--- src/rtl/fifo_pkg.sv ---
// Shared helpers for the asynchronous FIFO pointer logic: pointer width
// derivation and Gray/binary conversion usable at any pointer width.
package fifo_pkg;

    // Widest pointer the conversion helpers handle; callers zero-extend into
    // this width and truncate the result back to their own pointer width.
    localparam int PTR_MAX_W = 32;

    // Pointers carry one extra wrap bit beyond the memory address.
    function automatic int ptr_width(input int addr_width);
        return addr_width + 1;
    endfunction

    function automatic logic [PTR_MAX_W-1:0] bin2gray(input logic [PTR_MAX_W-1:0] bin);
        return (bin >> 1) ^ bin;
    endfunction

    // Each binary bit is the XOR of all Gray bits at and above its position;
    // zero-extended upper bits contribute nothing.
    function automatic logic [PTR_MAX_W-1:0] gray2bin(input logic [PTR_MAX_W-1:0] gray);
        logic [PTR_MAX_W-1:0] bin;
        bin = gray;
        for (int i = 1; i < PTR_MAX_W; i++) begin
            bin = bin ^ (gray >> i);
        end
        return bin;
    endfunction

endpackage

--- src/rtl/ptr_sync.sv ---
// Multi-flop synchronizer for a Gray-coded pointer crossing clock domains.
// Only one bit changes per pointer step, so a plain flop chain is safe.
module ptr_sync #(
    parameter int WIDTH       = 4,
    parameter int SYNC_STAGES = 2
) (
    input  logic             clk,
    input  logic             rst,
    input  logic [WIDTH-1:0] d,
    output logic [WIDTH-1:0] q
);

    logic [WIDTH-1:0] sync_q [SYNC_STAGES];

    // Shift the asynchronous pointer through the chain; reset clears every stage.
    always_ff @(posedge clk) begin
        if (rst) begin
            for (int i = 0; i < SYNC_STAGES; i++) begin
                sync_q[i] <= '0;
            end
        end else begin
            sync_q[0] <= d;
            for (int i = 1; i < SYNC_STAGES; i++) begin
                sync_q[i] <= sync_q[i-1];
            end
        end
    end

    assign q = sync_q[SYNC_STAGES-1];

endmodule

--- src/rtl/r_ptr_empty.sv ---
// Read-side pointer and empty/level logic of the asynchronous FIFO.
// Holds the binary read pointer, exports its Gray form to the write domain,
// and derives empty, almost-empty, occupancy and underflow from the
// synchronized write pointer.
module r_ptr_empty
    import fifo_pkg::*;
#(
    parameter int ADDR_WIDTH    = 3,
    parameter int SYNC_STAGES   = 2,
    parameter int AEMPTY_THRESH = 1
) (
    input  logic                  r_clk,
    input  logic                  r_rst,
    input  logic                  r_en,
    input  logic [ADDR_WIDTH:0]   w_gray_ptr,
    output logic [ADDR_WIDTH-1:0] r_addr,
    output logic [ADDR_WIDTH:0]   r_gray_ptr,
    output logic                  r_empty,
    output logic                  r_almost_empty,
    output logic [ADDR_WIDTH:0]   r_level,
    output logic                  r_underflow
);

    localparam int PTR_W = ptr_width(ADDR_WIDTH);
    localparam logic [PTR_W-1:0] AE_TH = PTR_W'(AEMPTY_THRESH);

    logic [PTR_W-1:0] r_bin;
    logic [PTR_W-1:0] r_bin_next;
    logic [PTR_W-1:0] r_gray_next;
    logic [PTR_W-1:0] wq_gray;
    logic [PTR_W-1:0] wq_bin;
    logic [PTR_W-1:0] level_next;
    logic             rd_ok;

    // Write pointer crossing into the read domain.
    ptr_sync #(
        .WIDTH       (PTR_W),
        .SYNC_STAGES (SYNC_STAGES)
    ) u_wptr_sync (
        .clk (r_clk),
        .rst (r_rst),
        .d   (w_gray_ptr),
        .q   (wq_gray)
    );

    // Requests while empty are dropped so the pointer never passes the writer.
    assign rd_ok       = r_en & ~r_empty;
    assign r_bin_next  = r_bin + PTR_W'(rd_ok);
    assign r_gray_next = PTR_W'(bin2gray(PTR_MAX_W'(r_bin_next)));
    assign wq_bin      = PTR_W'(gray2bin(PTR_MAX_W'(wq_gray)));
    // Modular difference is the true occupancy because the wrap bit
    // disambiguates full from empty.
    assign level_next  = wq_bin - r_bin_next;
    assign r_addr      = r_bin[ADDR_WIDTH-1:0];

    // Pointer register: binary for addressing, Gray for the domain crossing.
    always_ff @(posedge r_clk) begin
        if (r_rst) begin
            r_bin      <= '0;
            r_gray_ptr <= '0;
        end else begin
            r_bin      <= r_bin_next;
            r_gray_ptr <= r_gray_next;
        end
    end

    // Flags and level, all from the same wq_gray sample so they always agree.
    always_ff @(posedge r_clk) begin
        if (r_rst) begin
            r_empty        <= 1'b1;
            r_almost_empty <= 1'b1;
            r_level        <= '0;
            r_underflow    <= 1'b0;
        end else begin
            r_empty        <= (r_gray_next == wq_gray);
            r_almost_empty <= (level_next <= AE_TH);
            r_level        <= level_next;
            r_underflow    <= r_en & r_empty;
        end
    end

endmodule

--- config.mk ---
export PLATFORM = ihp-sg13g2
export DESIGN_NAME = r_ptr_empty
export DESIGN_NICKNAME = d
export VERILOG_FILES = /design/src/rtl/fifo_pkg.sv /design/src/rtl/ptr_sync.sv /design/src/rtl/r_ptr_empty.sv
export SDC_FILE = /design/constraint.sdc
export NUM_CORES = 1
export LEC_CHECK = 0
export BUFFER_PORTS_ARGS = -buffer_cell sg13g2_buf_4
export CAP_MARGIN = 0
export CORE_AREA = 20 20 83 86
export DETAILED_ROUTE_END_ITERATION = 8
export DIE_AREA = 0 0 103 106
export PLACE_DENSITY = 0.88
export SLEW_MARGIN = 20
export SYNTH_ARGS = -nofsm -noshare
export SYNTH_HDL_FRONTEND = slang
export SYNTH_HIERARCHICAL = 1
export SYNTH_SLANG_ARGS = --single-unit
export TNS_END_PERCENT = 100
--- constraint.sdc ---
create_clock -name r_clk -period 1.6 [get_ports r_clk]
set_input_delay 0 -clock r_clk [delete_from_list [all_inputs] [get_ports r_clk]]
set_output_delay 0 -clock r_clk [all_outputs]
set_load 0.005 [all_outputs]
--- ihp-sg13g2_excerpts/config.mk ---
# From ihp-sg13g2/config.mk (excerpt)
# A value set with ?= is a default, which the design's own settings replace.
export DONT_USE_CELLS += \
sg13g2_lgcp_1 \
sg13g2_sighold \
sg13g2_slgcp_1 \
sg13g2_dfrbp_2
export IO_PLACER_V ?= Metal2
export IO_PLACER_H ?= Metal3
export MIN_ROUTING_LAYER    ?= Metal2
export MAX_ROUTING_LAYER    ?= Metal5
--- ihp-sg13g2_excerpts/tech.lef ---
# From ihp-sg13g2/lef/sg13g2_tech.lef (excerpt)
LAYER Metal2
  TYPE ROUTING ;
  DIRECTION VERTICAL ;
  PITCH 0.48 ;
  WIDTH 0.20 ;
END Metal2
LAYER Metal3
  TYPE ROUTING ;
  DIRECTION HORIZONTAL ;
  PITCH 0.42 ;
  WIDTH 0.20 ;
END Metal3
LAYER Metal4
  TYPE ROUTING ;
  DIRECTION VERTICAL ;
  PITCH 0.48 ;
  WIDTH 0.20 ;
END Metal4
LAYER Metal5
  TYPE ROUTING ;
  DIRECTION HORIZONTAL ;
  PITCH 0.42 ;
  WIDTH 0.20 ;
END Metal5
# From ihp-sg13g2/lef/sg13g2_stdcell.lef (excerpt)
SITE CoreSite
  CLASS CORE ;
  SIZE 0.48 BY 3.78 ;
END CoreSite
--- ihp-sg13g2_excerpts/setRC.tcl ---
# From ihp-sg13g2/setRC.tcl (excerpt)
# kohm/um and pF/um, for estimates until the routed wires are extracted.
set_layer_rc -layer Metal2 -resistance 2.53519E-03 -capacitance 1.69121E-04
set_layer_rc -layer Metal3 -resistance 1.54329E-03 -capacitance 1.82832E-04
set_layer_rc -layer Metal4 -resistance 6.31424E-04 -capacitance 1.66454E-04
set_layer_rc -layer Metal5 -resistance 6.84051E-04 -capacitance 8.57431E-05
set_wire_rc -signal -resistance 2.07259E-03 -capacitance 1.73072E-04
set_wire_rc -clock -resistance 2.48603E-03 -capacitance 1.44812E-04
--- ihp-sg13g2_excerpts/cells.lib ---
/* Excerpt of the cell library that the flow read, with its values unchanged. Cells: for some kinds
   of gate, the type with the most instances after synthesis of run 1. Some cells of the worst setup
   path after synthesis of run 1 are included. Some of that path's arcs have their delay table, in
   full. The other tables are samples, cut to their first index points. Everything else is left out.
   */
/* ihp-sg13g2/lib/sg13g2_stdcell_typ_1p20V_25C.lib */
library (sg13g2_stdcell_typ_1p20V_25C) {
  delay_model : table_lookup;
  capacitive_load_unit (1,pf);
  leakage_power_unit : "1pW";
  time_unit : "1ns";
  voltage_unit : "1V";
  nom_temperature : 25;
  nom_voltage : 1.2;
  operating_conditions (sg13g2_stdcell_typ_1p20V_25C) {
    process : 1;
    temperature : 25;
    voltage : 1.2;
  }
  lu_table_template (TIMING_DELAY_7x7ds1) {
    variable_1 : input_net_transition;
    variable_2 : total_output_net_capacitance;
  }
  power_lut_template (passive_POWER_7x1ds1) {
    variable_1 : input_transition_time;
  }
  cell (sg13g2_and2_2) {
    area : 10.8864;
    pin (X) {
      direction : "output";
      function : "(A*B)";
      timing () {
        related_pin : "B";
        timing_sense : positive_unate;
        timing_type : combinational;
        cell_rise (TIMING_DELAY_7x7ds1) {
          index_1 ("0.0186, 0.0966, 0.174, 0.3294, 0.6408, 1.263, 2.5074");
          index_2 ("0.001, 0.0468, 0.078, 0.1296, 0.216, 0.36, 0.6");
          values ( \
            "0.0863817, 0.164218, 0.208246, 0.280281, 0.400073, 0.599395, 0.931629", \
            "0.119986, 0.198528, 0.24261, 0.314469, 0.434329, 0.633674, 0.965843", \
            "0.144608, 0.224905, 0.269037, 0.341002, 0.460875, 0.660283, 0.993076", \
            "0.181627, 0.265615, 0.309697, 0.381248, 0.500942, 0.700111, 1.03208", \
            "0.235511, 0.327055, 0.370792, 0.442369, 0.561368, 0.760781, 1.09274", \
            "0.307934, 0.414085, 0.460001, 0.531162, 0.650285, 0.849322, 1.18049", \
            "0.403586, 0.532255, 0.582371, 0.656539, 0.775702, 0.97391, 1.30546" \
          );
        }
      }
    }
    pin (A) {
      direction : "input";
      capacitance : 0.00253864;
      rise_capacitance : 0.00254264;
      fall_capacitance : 0.00253463;
    }
    pin (B) {
      direction : "input";
      capacitance : 0.00255322;
      rise_capacitance : 0.00261141;
      fall_capacitance : 0.00249503;
    }
  }
  cell (sg13g2_buf_1) {
    area : 7.2576;
    cell_leakage_power : 110.317;
    pin (X) {
      direction : "output";
      function : "A";
    }
    pin (A) {
      direction : "input";
      capacitance : 0.00226339;
      rise_capacitance : 0.00229273;
      fall_capacitance : 0.00223405;
    }
  }
  cell (sg13g2_dfrbpq_1) {
    area : 48.9888;
    cell_leakage_power : 510.516;
    pin (Q) {
      direction : "output";
      function : "IQ";
      timing () {
        related_pin : "CLK";
        timing_sense : non_unate;
        timing_type : rising_edge;
        cell_rise (TIMING_DELAY_7x7ds1) {
          index_1 ("0.0186, 0.0966, 0.174, 0.3294, 0.6408, 1.263, 2.5074");
          index_2 ("0.001, 0.0234, 0.039, 0.0648, 0.108, 0.18, 0.3");
          values ( \
            "0.156312, 0.221556, 0.264872, 0.336742, 0.456284, 0.655461, 0.98727", \
            "0.193883, 0.259702, 0.303134, 0.374646, 0.494267, 0.693571, 1.02603", \
            "0.219552, 0.28525, 0.328671, 0.400172, 0.519756, 0.718981, 1.05283", \
            "0.258003, 0.323679, 0.367198, 0.438686, 0.558207, 0.75734, 1.0894", \
            "0.313349, 0.378983, 0.422406, 0.494019, 0.613563, 0.812697, 1.14462", \
            "0.389671, 0.455303, 0.498808, 0.570266, 0.689911, 0.889149, 1.22102", \
            "0.492522, 0.55849, 0.601935, 0.673454, 0.793027, 0.992345, 1.32417" \
          );
        }
      }
    }
    pin (CLK) {
      direction : "input";
      capacitance : 0.00276968;
      rise_capacitance : 0.00296935;
      fall_capacitance : 0.00253673;
      internal_power () {
        rise_power (passive_POWER_7x1ds1) {
          index_1 ("0.0186, 0.0966, 0.174");
          values ( \
            "0.0110468, 0.0106605, 0.0106869" \
          );
        }
      }
    }
    pin (D) {
      direction : "input";
      capacitance : 0.00141962;
      rise_capacitance : 0.00140953;
      fall_capacitance : 0.00142972;
    }
    pin (RESET_B) {
      direction : "input";
      capacitance : 0.00508666;
      rise_capacitance : 0.00509659;
      fall_capacitance : 0.00507838;
    }
    ff (IQ,IQN) {
      clear : "RESET_B'";
      clocked_on : "CLK";
      next_state : "D";
    }
  }
  cell (sg13g2_nor2b_1) {
    area : 9.072;
    cell_leakage_power : 130.258;
    pin (Y) {
      direction : "output";
      function : "!(A+!B_N)";
    }
    pin (A) {
      direction : "input";
      capacitance : 0.00292348;
      rise_capacitance : 0.00299738;
      fall_capacitance : 0.00284958;
    }
    pin (B_N) {
      direction : "input";
      capacitance : 0.00226593;
      rise_capacitance : 0.00229613;
      fall_capacitance : 0.00223574;
    }
  }
  cell (sg13g2_xnor2_1) {
    area : 14.5152;
    cell_leakage_power : 194.767;
    pin (Y) {
      direction : "output";
      function : "!(A^B)";
    }
    pin (A) {
      direction : "input";
      capacitance : 0.00562179;
      rise_capacitance : 0.00565498;
      fall_capacitance : 0.0055886;
    }
    pin (B) {
      direction : "input";
      capacitance : 0.00508831;
      rise_capacitance : 0.00510961;
      fall_capacitance : 0.00506701;
    }
  }
  cell (sg13g2_xor2_1) {
    area : 14.5152;
    pin (X) {
      direction : "output";
      function : "(A^B)";
      timing () {
        related_pin : "B";
        timing_sense : non_unate;
        timing_type : combinational;
        cell_fall (TIMING_DELAY_7x7ds1) {
          index_1 ("0.0186, 0.0966, 0.174, 0.3294, 0.6408, 1.263, 2.5074");
          index_2 ("0.001, 0.0234, 0.039, 0.0648, 0.108, 0.18, 0.3");
          values ( \
            "0.0390439, 0.134151, 0.198205, 0.303748, 0.480365, 0.773857, 1.26301", \
            "0.0684126, 0.17613, 0.240803, 0.346388, 0.522808, 0.816893, 1.30572", \
            "0.0867431, 0.213214, 0.281447, 0.388427, 0.564772, 0.858433, 1.34786", \
            "0.112062, 0.271723, 0.351199, 0.467295, 0.648004, 0.941623, 1.43073", \
            "0.147339, 0.359064, 0.459297, 0.598626, 0.801712, 1.10883, 1.59943", \
            "0.194701, 0.483622, 0.61506, 0.7963, 1.04607, 1.40215, 1.92881", \
            "0.256981, 0.650146, 0.832873, 1.07507, 1.40595, 1.85558, 2.48411" \
          );
        }
      }
    }
    pin (A) {
      direction : "input";
      capacitance : 0.00574527;
      rise_capacitance : 0.00581365;
      fall_capacitance : 0.00567688;
    }
    pin (B) {
      direction : "input";
      capacitance : 0.00513561;
      rise_capacitance : 0.00521677;
      fall_capacitance : 0.00505445;
    }
  }
}
## Use of the excerpt's cells after synthesis of run 1

Instances and area:

| library cell | count | area of all instances (um2) |
|---|---|---|
| dfrbpq_1 | 22 | 1077.8 |
| nor2b_1 | 16 | 145.2 |
| xnor2_1 | 15 | 217.7 |
| buf_1 | 6 | 43.5 |
| xor2_1 | 5 | 72.6 |
| and2_2 | 1 | 10.9 |
| other types (18) | 49 | 480.7 |
| total | 114 | 2048.4 |

## Cell delays on the worst setup path before layout of run 1

No wires, ideal clock.

| start of the path | value |
|---|---|
| path type | flip-flop to flip-flop |
| clock arrival at the launching flip-flop | 0.0000 ns |

Arcs:

| library cell | arc | edge in and out | slew at the input (ns) | fanout | load (pF) | arc delay (ns) | output arrival (ns) |
|---|---|---|---|---|---|---|---|
| dfrbpq_1 | CLK -> Q | rise -> rise | 0.0000 | 6 | 0.0249 | 0.2167 | 0.2167 |
| and2_1 | A -> X | rise -> rise | 0.1092 | 2 | 0.0057 | 0.1166 | 0.3333 |
| and2_2 | B -> X | rise -> rise | 0.0396 | 2 | 0.0103 | 0.1113 | 0.4446 |
| xor2_1 | B -> X | rise -> fall | 0.0418 | 4 | 0.0139 | 0.1045 | 0.5491 |
| mux2_1 | A1 -> X | fall -> fall | 0.1068 | 1 | 0.0029 | 0.1384 | 0.6875 |
| a221oi_1 | B1 -> Y | fall -> rise | 0.0399 | 1 | 0.0051 | 0.1397 | 0.8272 |
| xnor2_1 | B -> Y | rise -> rise | 0.1385 | 2 | 0.0058 | 0.1265 | 0.9537 |
| nor2b_1 | B_N -> Y | rise -> rise | 0.0956 | 1 | 0.0014 | 0.1074 | 1.0611 |

| at the end point | value |
|---|---|
| arrival time | 1.0611 ns |
| data required time | 1.4754 ns |
| path slack | 0.4142 ns |

==> results of run 1 <==
==> power groups by stage <==
stage               combinational, mW  sequential, mW  clock [mW]
finish                          0.185           0.798       0.176
global route                    0.204           0.799       0.204
CTS                             0.185           0.798       0.183
detailed placement              0.169           0.811           0
global placement                0.164           0.809           0
floorplan                       0.114           0.806           0
==> worst max-delay path by stage <==
| stage | endpoint | startpoint | depth (start not counted) | slack, ns |
|---|---|---|---|---|
| 2_1_floorplan | r_level[3] | r_bin[1] | 7 | 0.41 |
| 3_3_place_gp | r_level[3] | r_bin[1] | 7 | 0.26 |
| 3_5_place_dp | r_level[3] | r_bin[0] | 7 | 0.22 |
| 4_1_cts | r_level[2] | r_en | 11 | 0.17 |
| 5_1_grt | r_level[2] | r_en | 11 | 0.02 |
| 6_report | r_level[2] | r_en | 11 | 0.15 |
==> Yosys cell counts (all sizes together) <==
cell / number / area (µm²)
a221oi: 1 / 14.52
nor3: 3 / 27.22
a21oi: 4 / 36.29
nand2: 2 / 14.52
dfrbpq: 22 / 1078
tiehi: 2 / 14.52
nor2: 13 / 94.35
or3: 1 / 12.70
mux2: 4 / 72.58
and2: 6 / 56.25
xor2: 5 / 72.58
nor2b: 17 / 157.9
nand3: 1 / 9.072
xnor2: 15 / 217.7
a22oi: 2 / 21.70
inv: 2 / 10.89
o21ai: 4 / 36.29
buf: 7 / 67.13
nand4: 1 / 10.89
nor4: 1 / 10.89
nand3b: 1 / 12.70
==> per-stage QoR <==
step | setup slack (ns) | power [mW] | cell area (µm²)
floorplan | 0.4143 | 0.9206 | 2194
finish | 0.1478 | 1.159 | 2674
global placement | 0.2575 | 0.9738 | 2455
detailed placement | 0.2181 | 0.9801 | 2455
global route | 0.02229 | 1.208 | 2674
CTS | 0.1719 | 1.166 | 2674
==> layer usage <==
layer | up-vias | wire length, µm
Metal1 | 470 | -
Metal4 | 0 | 41
Metal2 | 346 | 1919
Metal3 | 8 | 1206
Metal5 | - | 0
==> registers in the layout, indices dropped and copies added (netlist names) <==
| name | flops |
|---|---|
| r_underflow | 1 |
| r_bin | 4 |
| r_empty | 1 |
| r_gray_ptr | 3 |
| r_almost_empty | 1 |
| u_wptr_sync/sync_q | 8 |
| r_level | 4 |
==> logic make-up after synthesis <==
logic type             Yosys count
flip-flops                      22
XOR/XNOR                        20
AO/OA/AOI/OAI                   11
other                            2
buffers and inverters            9
AND/OR/NAND/NOR                 46
multiplexers                     4
==> area by class of cell <==
cell class,instances,area [µm²],share of cell area [%]
inverter,2,10.89,0.4071
clock buffer,5,45.36,1.696
timing repair buffer,35,491.7,18.39
clock inverter,2,10.89,0.4071
multi-input combinational,81,878.2,32.84
sequential,22,1078,40.30
tie,22,159.7,5.970
==> what timing repair did <==
action                                 CTS  global route
setup endpoints to repair                0             0
endpoints found under the hold margin    8             0
hold buffers                            10             0
setup buffers                            0             0
==> qor.yml, run 1 <==
status:
  outcome: "finished, final reports clean"
synthesis:
  synth_comb_area_leader: "simple AND/OR/NAND/NOR gates"
  ys_seq_elements: 22
  muxShareOfSynthArea_pct: 3.543
  yosys.area_share.simple_pct: 19.84
  synthCells: 114
  seq_area_frac_synth_pct: 52.61
  avgSynthCellArea_um2: 17.97
  synth_cell_types: 24
  synth_area_um2: 2048
  ys_warn_count: 4
  synth-compound-area-share_pct: 5.311
  synth_xor_area_share_pct: 14.17
critical_path:
  critical-path-max-stage-delay_ns: 0.35
  r2r_cells: 7
  rrSetupSlack_ns: 0.16
  crit_chain: "dlygate4sd3_1, buf_4, nor2b_2, xnor2_1, buf_2, buf_1, nor2_1, o21ai_1, nand3_1, xnor2_1, nor2_1"
  worstSetupEndpointType: "flop"
  cp_slowest_cell: "dlygate4sd3_1"
  worst_setup_path_start_kind: "input port"
  cp_num_buf_inv: 4
  critPathTopFamily: "buffers and inverters"
  worstPathRequired_ns: 1.67
  cp_max_fo: 7
  r2r_end: "r_level[3]"
  reg2reg_from: "r_bin[0]"
  critPathKind: "input port to flop"
  worstPathArrival_ns: 1.52
detailed_routing:
  drt_iter0_drc: 108
  routed_wl_um: 3167
  vias: 824
  wl_per_cell_um: 18.74
  drcViolationCount: 0
  drt_pass1_iterations: 2
  detail_route.vias_per_cell: 4.876
  ant_nets: 0
clock_tree:
  h-tree-depth: 2
  clk_path_buf_depth: 2
  ctsResizeCount: 0
  clock_sinks: 22
  cts_buffers: 5
  cts-root-buf: "buf_2"
  path_clk_slew_ns: 0.06
  clk_latency_ns: 0.19
  cts_tree: "done"
global_routing:
  grt_max_degree: 9
  grtUsagemetal4_pct: 0
  grt_pass1_vias: 884
  grt_busiest_layer: "Metal2"
  metal3_usage_pct: 6.353
  metal2_usage_pct: 12.83
  grt_usage_pct: 4.547
  antenna_found_initial: 0
  grt_overflow: 0
  grt_pass1_wl_um: 5356
cells_and_area:
  stdcell_count: 169
  layout_common_cells: "22 x dfrbpq_1, 22 x tiehi, 20 x buf_4, 16 x nor2b_1, 15 x xnor2_1"
  nets: 176
  areaGrowthSynthToFinish_pct: 30.56
  num_antenna_cells: 0
  drive_above_1_share_pct: 16.57
  fill_cells: 174
  final_util_pct: 70.87
placed_design:
  port_buffers: 20
  finalWeightedCongestion: 0.4943
  dp_cells: 152
  post-dp-hpwl_um: 2454
pwr:
  power_frac_clock_pct: 15.2
  p_sw_share_pct: 17.34
  p_int_uw: 957.6
  p_switching_uw: 200.9
  power_density_nw_per_um2: 433.2
  seqPwrFrac_pct: 68.9
  leakagePower_nw: 87.07
  peakVddDrop_mv: 3.135
  combPwrFrac_pct: 15.9
timing:
  slew_violations: 0
  setup_violations: 0
  fin_setup_tns_ns: 0
  fin_crit_sh_pct: 90.76
  whs_ns: 0.2708
  slew_headroom_pct: 87.52
  hold_viol: 0
  rsz0062_at_grt: "no"
  skew_ns: 0.01132
  drv_fanout: 0
  clock.fmax_mhz: 688.6
  worst_pin_slew_ns: 0.3129
  post-route-min-period_ns: 1.452
die:
  die-area_um2: 10920
  top_level_ports: 21
  num_rows: 16
  chipWidth_um: 103
  die_y_um: 106
  core_um2: 3774
  start_util_pct: 54.28
  taps: 0
flow_run:
  cap_violations: 0
hold_path:
  hold_class: "flop to flop"
  holdPathStages: 1
  worstHoldStart: "u_wptr_sync/sync_q[0][0]"
  hold_end: "u_wptr_sync/sync_q[0][4]"
Note: power is estimated with default switching activity, not from simulation.
==> inputs of run 2 (changes only) <==
==> constraint.sdc (replaced) <==
create_clock -name r_clk -period 1.7 [get_ports r_clk]
set_input_delay 0 -clock r_clk [delete_from_list [all_inputs] [get_ports r_clk]]
set_output_delay 0 -clock r_clk [all_outputs]
set_load 0.005 [all_outputs]
==> run 2 against run 1 <==
Against the previous run:
- sequential cell count stayed put
- combinational power is 9.7% lower
- core utilization is 1.7 points lower
- die area stayed put
- final cell count is 2.4% lower
- first-iteration DRC count is 32% lower
- power is 6.4% lower
- critical endpoint is now r_level[3]
- largest power group unchanged
- highest routed layer unchanged
==> qor.yml, run 2 (synthesis results as in run 1) <==
timing:
  setup_violations: 0  # unchanged
  worst_pin_slew_ns: 0.3375  # +0.02462 ns
  fin_crit_sh_pct: 84.99
  hold_viol: 0  # unchanged
  drv_fanout: 0  # unchanged
  finalWorstSetupSlack_ns: 0.2552  # +0.1074 ns
  clock.fmax_mhz: 692.1
  slew_violations: 0  # unchanged
  fin_setup_tns_ns: 0  # unchanged
  rsz0062_at_grt: "no"
  post-route-min-period_ns: 1.445
  slew_headroom_pct: 86.54  # -0.98 points
  skew_ns: 0.004935  # -0.006381 ns
global_routing:
  grt_usage_pct: 4.470  # -0.077 points
  grt_overflow: 0  # unchanged
  grt_pass1_wl_um: 5155  # -3.8%
  grt_max_degree: 9  # unchanged
  grt_pass1_vias: 806  # -8.8%
  antenna_found_initial: 0  # unchanged
clock_tree:
  ctsResizeCount: 0  # unchanged
  clock_sinks: 22  # unchanged
  clk_path_buf_depth: 2  # unchanged
  cts_setup_buffers: 0  # unchanged
  cts_buffers: 5  # unchanged
  cts-root-buf: "buf_2"
  h-tree-depth: 2  # unchanged
  cts_hold_buffers: 6  # -4
  cts_tree: "done"
  path_clk_slew_ns: 0.06  # about the same
  clk_latency_ns: 0.20  # about the same
hold_path:
  holdPathStages: 1  # unchanged
  worstHoldStart: "u_wptr_sync/sync_q[0][0]"
  hold_class: "flop to flop"
  hold_end: "u_wptr_sync/sync_q[0][4]"
placed_design:
  port_buffers: 20  # unchanged
  dp_cells: 152  # unchanged
  finalWeightedCongestion: 0.4921  # -0.45%
  place_ws_ns: 0.2910  # +0.07294 ns
  post-dp-hpwl_um: 2473  # +0.76%
  placement.cell_area_um2: 2455  # unchanged
critical_path:
  critical-path-max-stage-delay_ns: 0.30  # -0.05 ns
  worstPathRequired_ns: 1.78  # +0.11 ns
  r2r_end: "r_level[3]"
  critPathTopFamily: "XOR/XNOR gates"
  worstPathArrival_ns: 1.52  # about the same
  reg2reg_from: "r_bin[0]"
  cp_num_buf_inv: 0  # -4
  critPathKind: "flop to flop"
  worst_setup_path_start_kind: "flop"
  r2r_cells: 7  # unchanged
  rrSetupSlack_ns: 0.26  # +0.10 ns
  crit_chain: "nand3b_1, xor2_1, or3_1, a21oi_1, a221oi_1, xnor2_1, nor2b_1"
  cp_slowest_cell: "xor2_1"
  cp_max_fo: 8  # +1
  worstSetupEndpointType: "flop"
cells_and_area:
  drive_above_1_share_pct: 16.97  # +0.40 points
  top_register: "u_wptr_sync/sync_q"
  num_antenna_cells: 0  # unchanged
  layout_common_cells: "22 x dfrbpq_1, 22 x tiehi, 20 x buf_4, 16 x nor2b_1, 15 x xnor2_1"
  fill_cells: 171  # -1.7%
  final_area_um2: 2609  # -2.4%
  nets: 172  # -2.3%
  largest_reg_flops: 8  # unchanged
  areaGrowthSynthToFinish_pct: 27.37
  stdcell_count: 165  # -2.4%
  reg_top3: "u_wptr_sync/sync_q (8), r_bin (4), r_level (4)"
flow_run:
  cap_violations: 0  # unchanged
die:
  num_rows: 16  # unchanged
  taps: 0  # unchanged
  die_y_um: 106  # unchanged
  chipWidth_um: 103  # unchanged
  core_um2: 3774  # unchanged
  die-area_um2: 10920  # unchanged
  start_util_pct: 54.28  # unchanged
  top_level_ports: 21  # unchanged
pwr:
  peakVddDrop_mv: 3.022  # -3.6%
  power_density_nw_per_um2: 415.8  # -4.0%
  leakagePower_nw: 91.78  # +5.4%
detailed_routing:
  ant_nets: 0  # unchanged
  detail_route.vias_per_cell: 4.842  # -0.68%
  drcViolationCount: 0  # unchanged
  drt_pass1_iterations: 4  # +2
  vias: 799  # -3.0%
  routed_wl_um: 3125  # -1.3%
  drt_iter0_drc: 73  # -32%
  wl_per_cell_um: 18.94  # +1.1%
status:
  outcome: "finished, final reports clean"
## run 2: metal layers
metal	part of all wire, %	wire (µm)	global-route usage, %	up-vias
Metal1	-	-	-	462
Metal2	60	1879	13.15	319
Metal3	37	1146	5.859	18
Metal4	3.2	99	0	0
Metal5	0	0	0	-
## run 2: area by class of cell
| type | count | area, µm² | area share, % |
|---|---|---|---|
| clock buffer | 5 | 45.36 | 1.739 |
| clock inverter | 2 | 10.89 | 0.4172 |
| inverter | 2 | 10.89 | 0.4172 |
| multi-input combinational | 81 | 878.2 | 33.66 |
| sequential | 22 | 1078 | 41.31 |
| tie | 22 | 159.7 | 6.120 |
| timing repair buffer | 31 | 426.4 | 16.34 |
## run 2: through the flow
stage,total power [mW],hold WS [ns],utilization (%)
detailed placement,0.9207,0.1394,65.05
CTS,1.088,0.2605,69.13
global route,1.127,0.2776,69.13
global placement,0.9150,0.1371,65.05
finish,1.085,0.2623,69.13
floorplan,0.8665,0.05278,-
## run 2: worst max-delay path by stage
stage | from | to | slack, ns | cells past startpoint
final | r_bin[0] | r_level[3] | 0.26 | 7
after global routing | r_bin[0] | r_level[2] | 0.12 | 8
after global placement | r_bin[0] | r_level[3] | 0.30 | 7
after floorplan | r_bin[1] | r_level[3] | 0.51 | 7
after detailed placement | r_bin[0] | r_level[3] | 0.29 | 7
after CTS | r_bin[0] | r_level[3] | 0.26 | 7
## run 2: worst register-to-register path: cells and delay by family, from the launching register on
family	cells	stage delay, ns
xor gates and xnor gates	2	0.45
and+or+nand+nor	3	0.44
DFF	1	0.26
AOI/OAI and AO/OA	2	0.17
## run 2: report_power, final
| group | switching (mW) | internal, mW |
|---|---|---|
| clock | 0.104 | 0.0622 |
| combinational | 0.0717 | 0.0955 |
| sequential | 0.0131 | 0.738 |
| total | 0.189 | 0.896 |
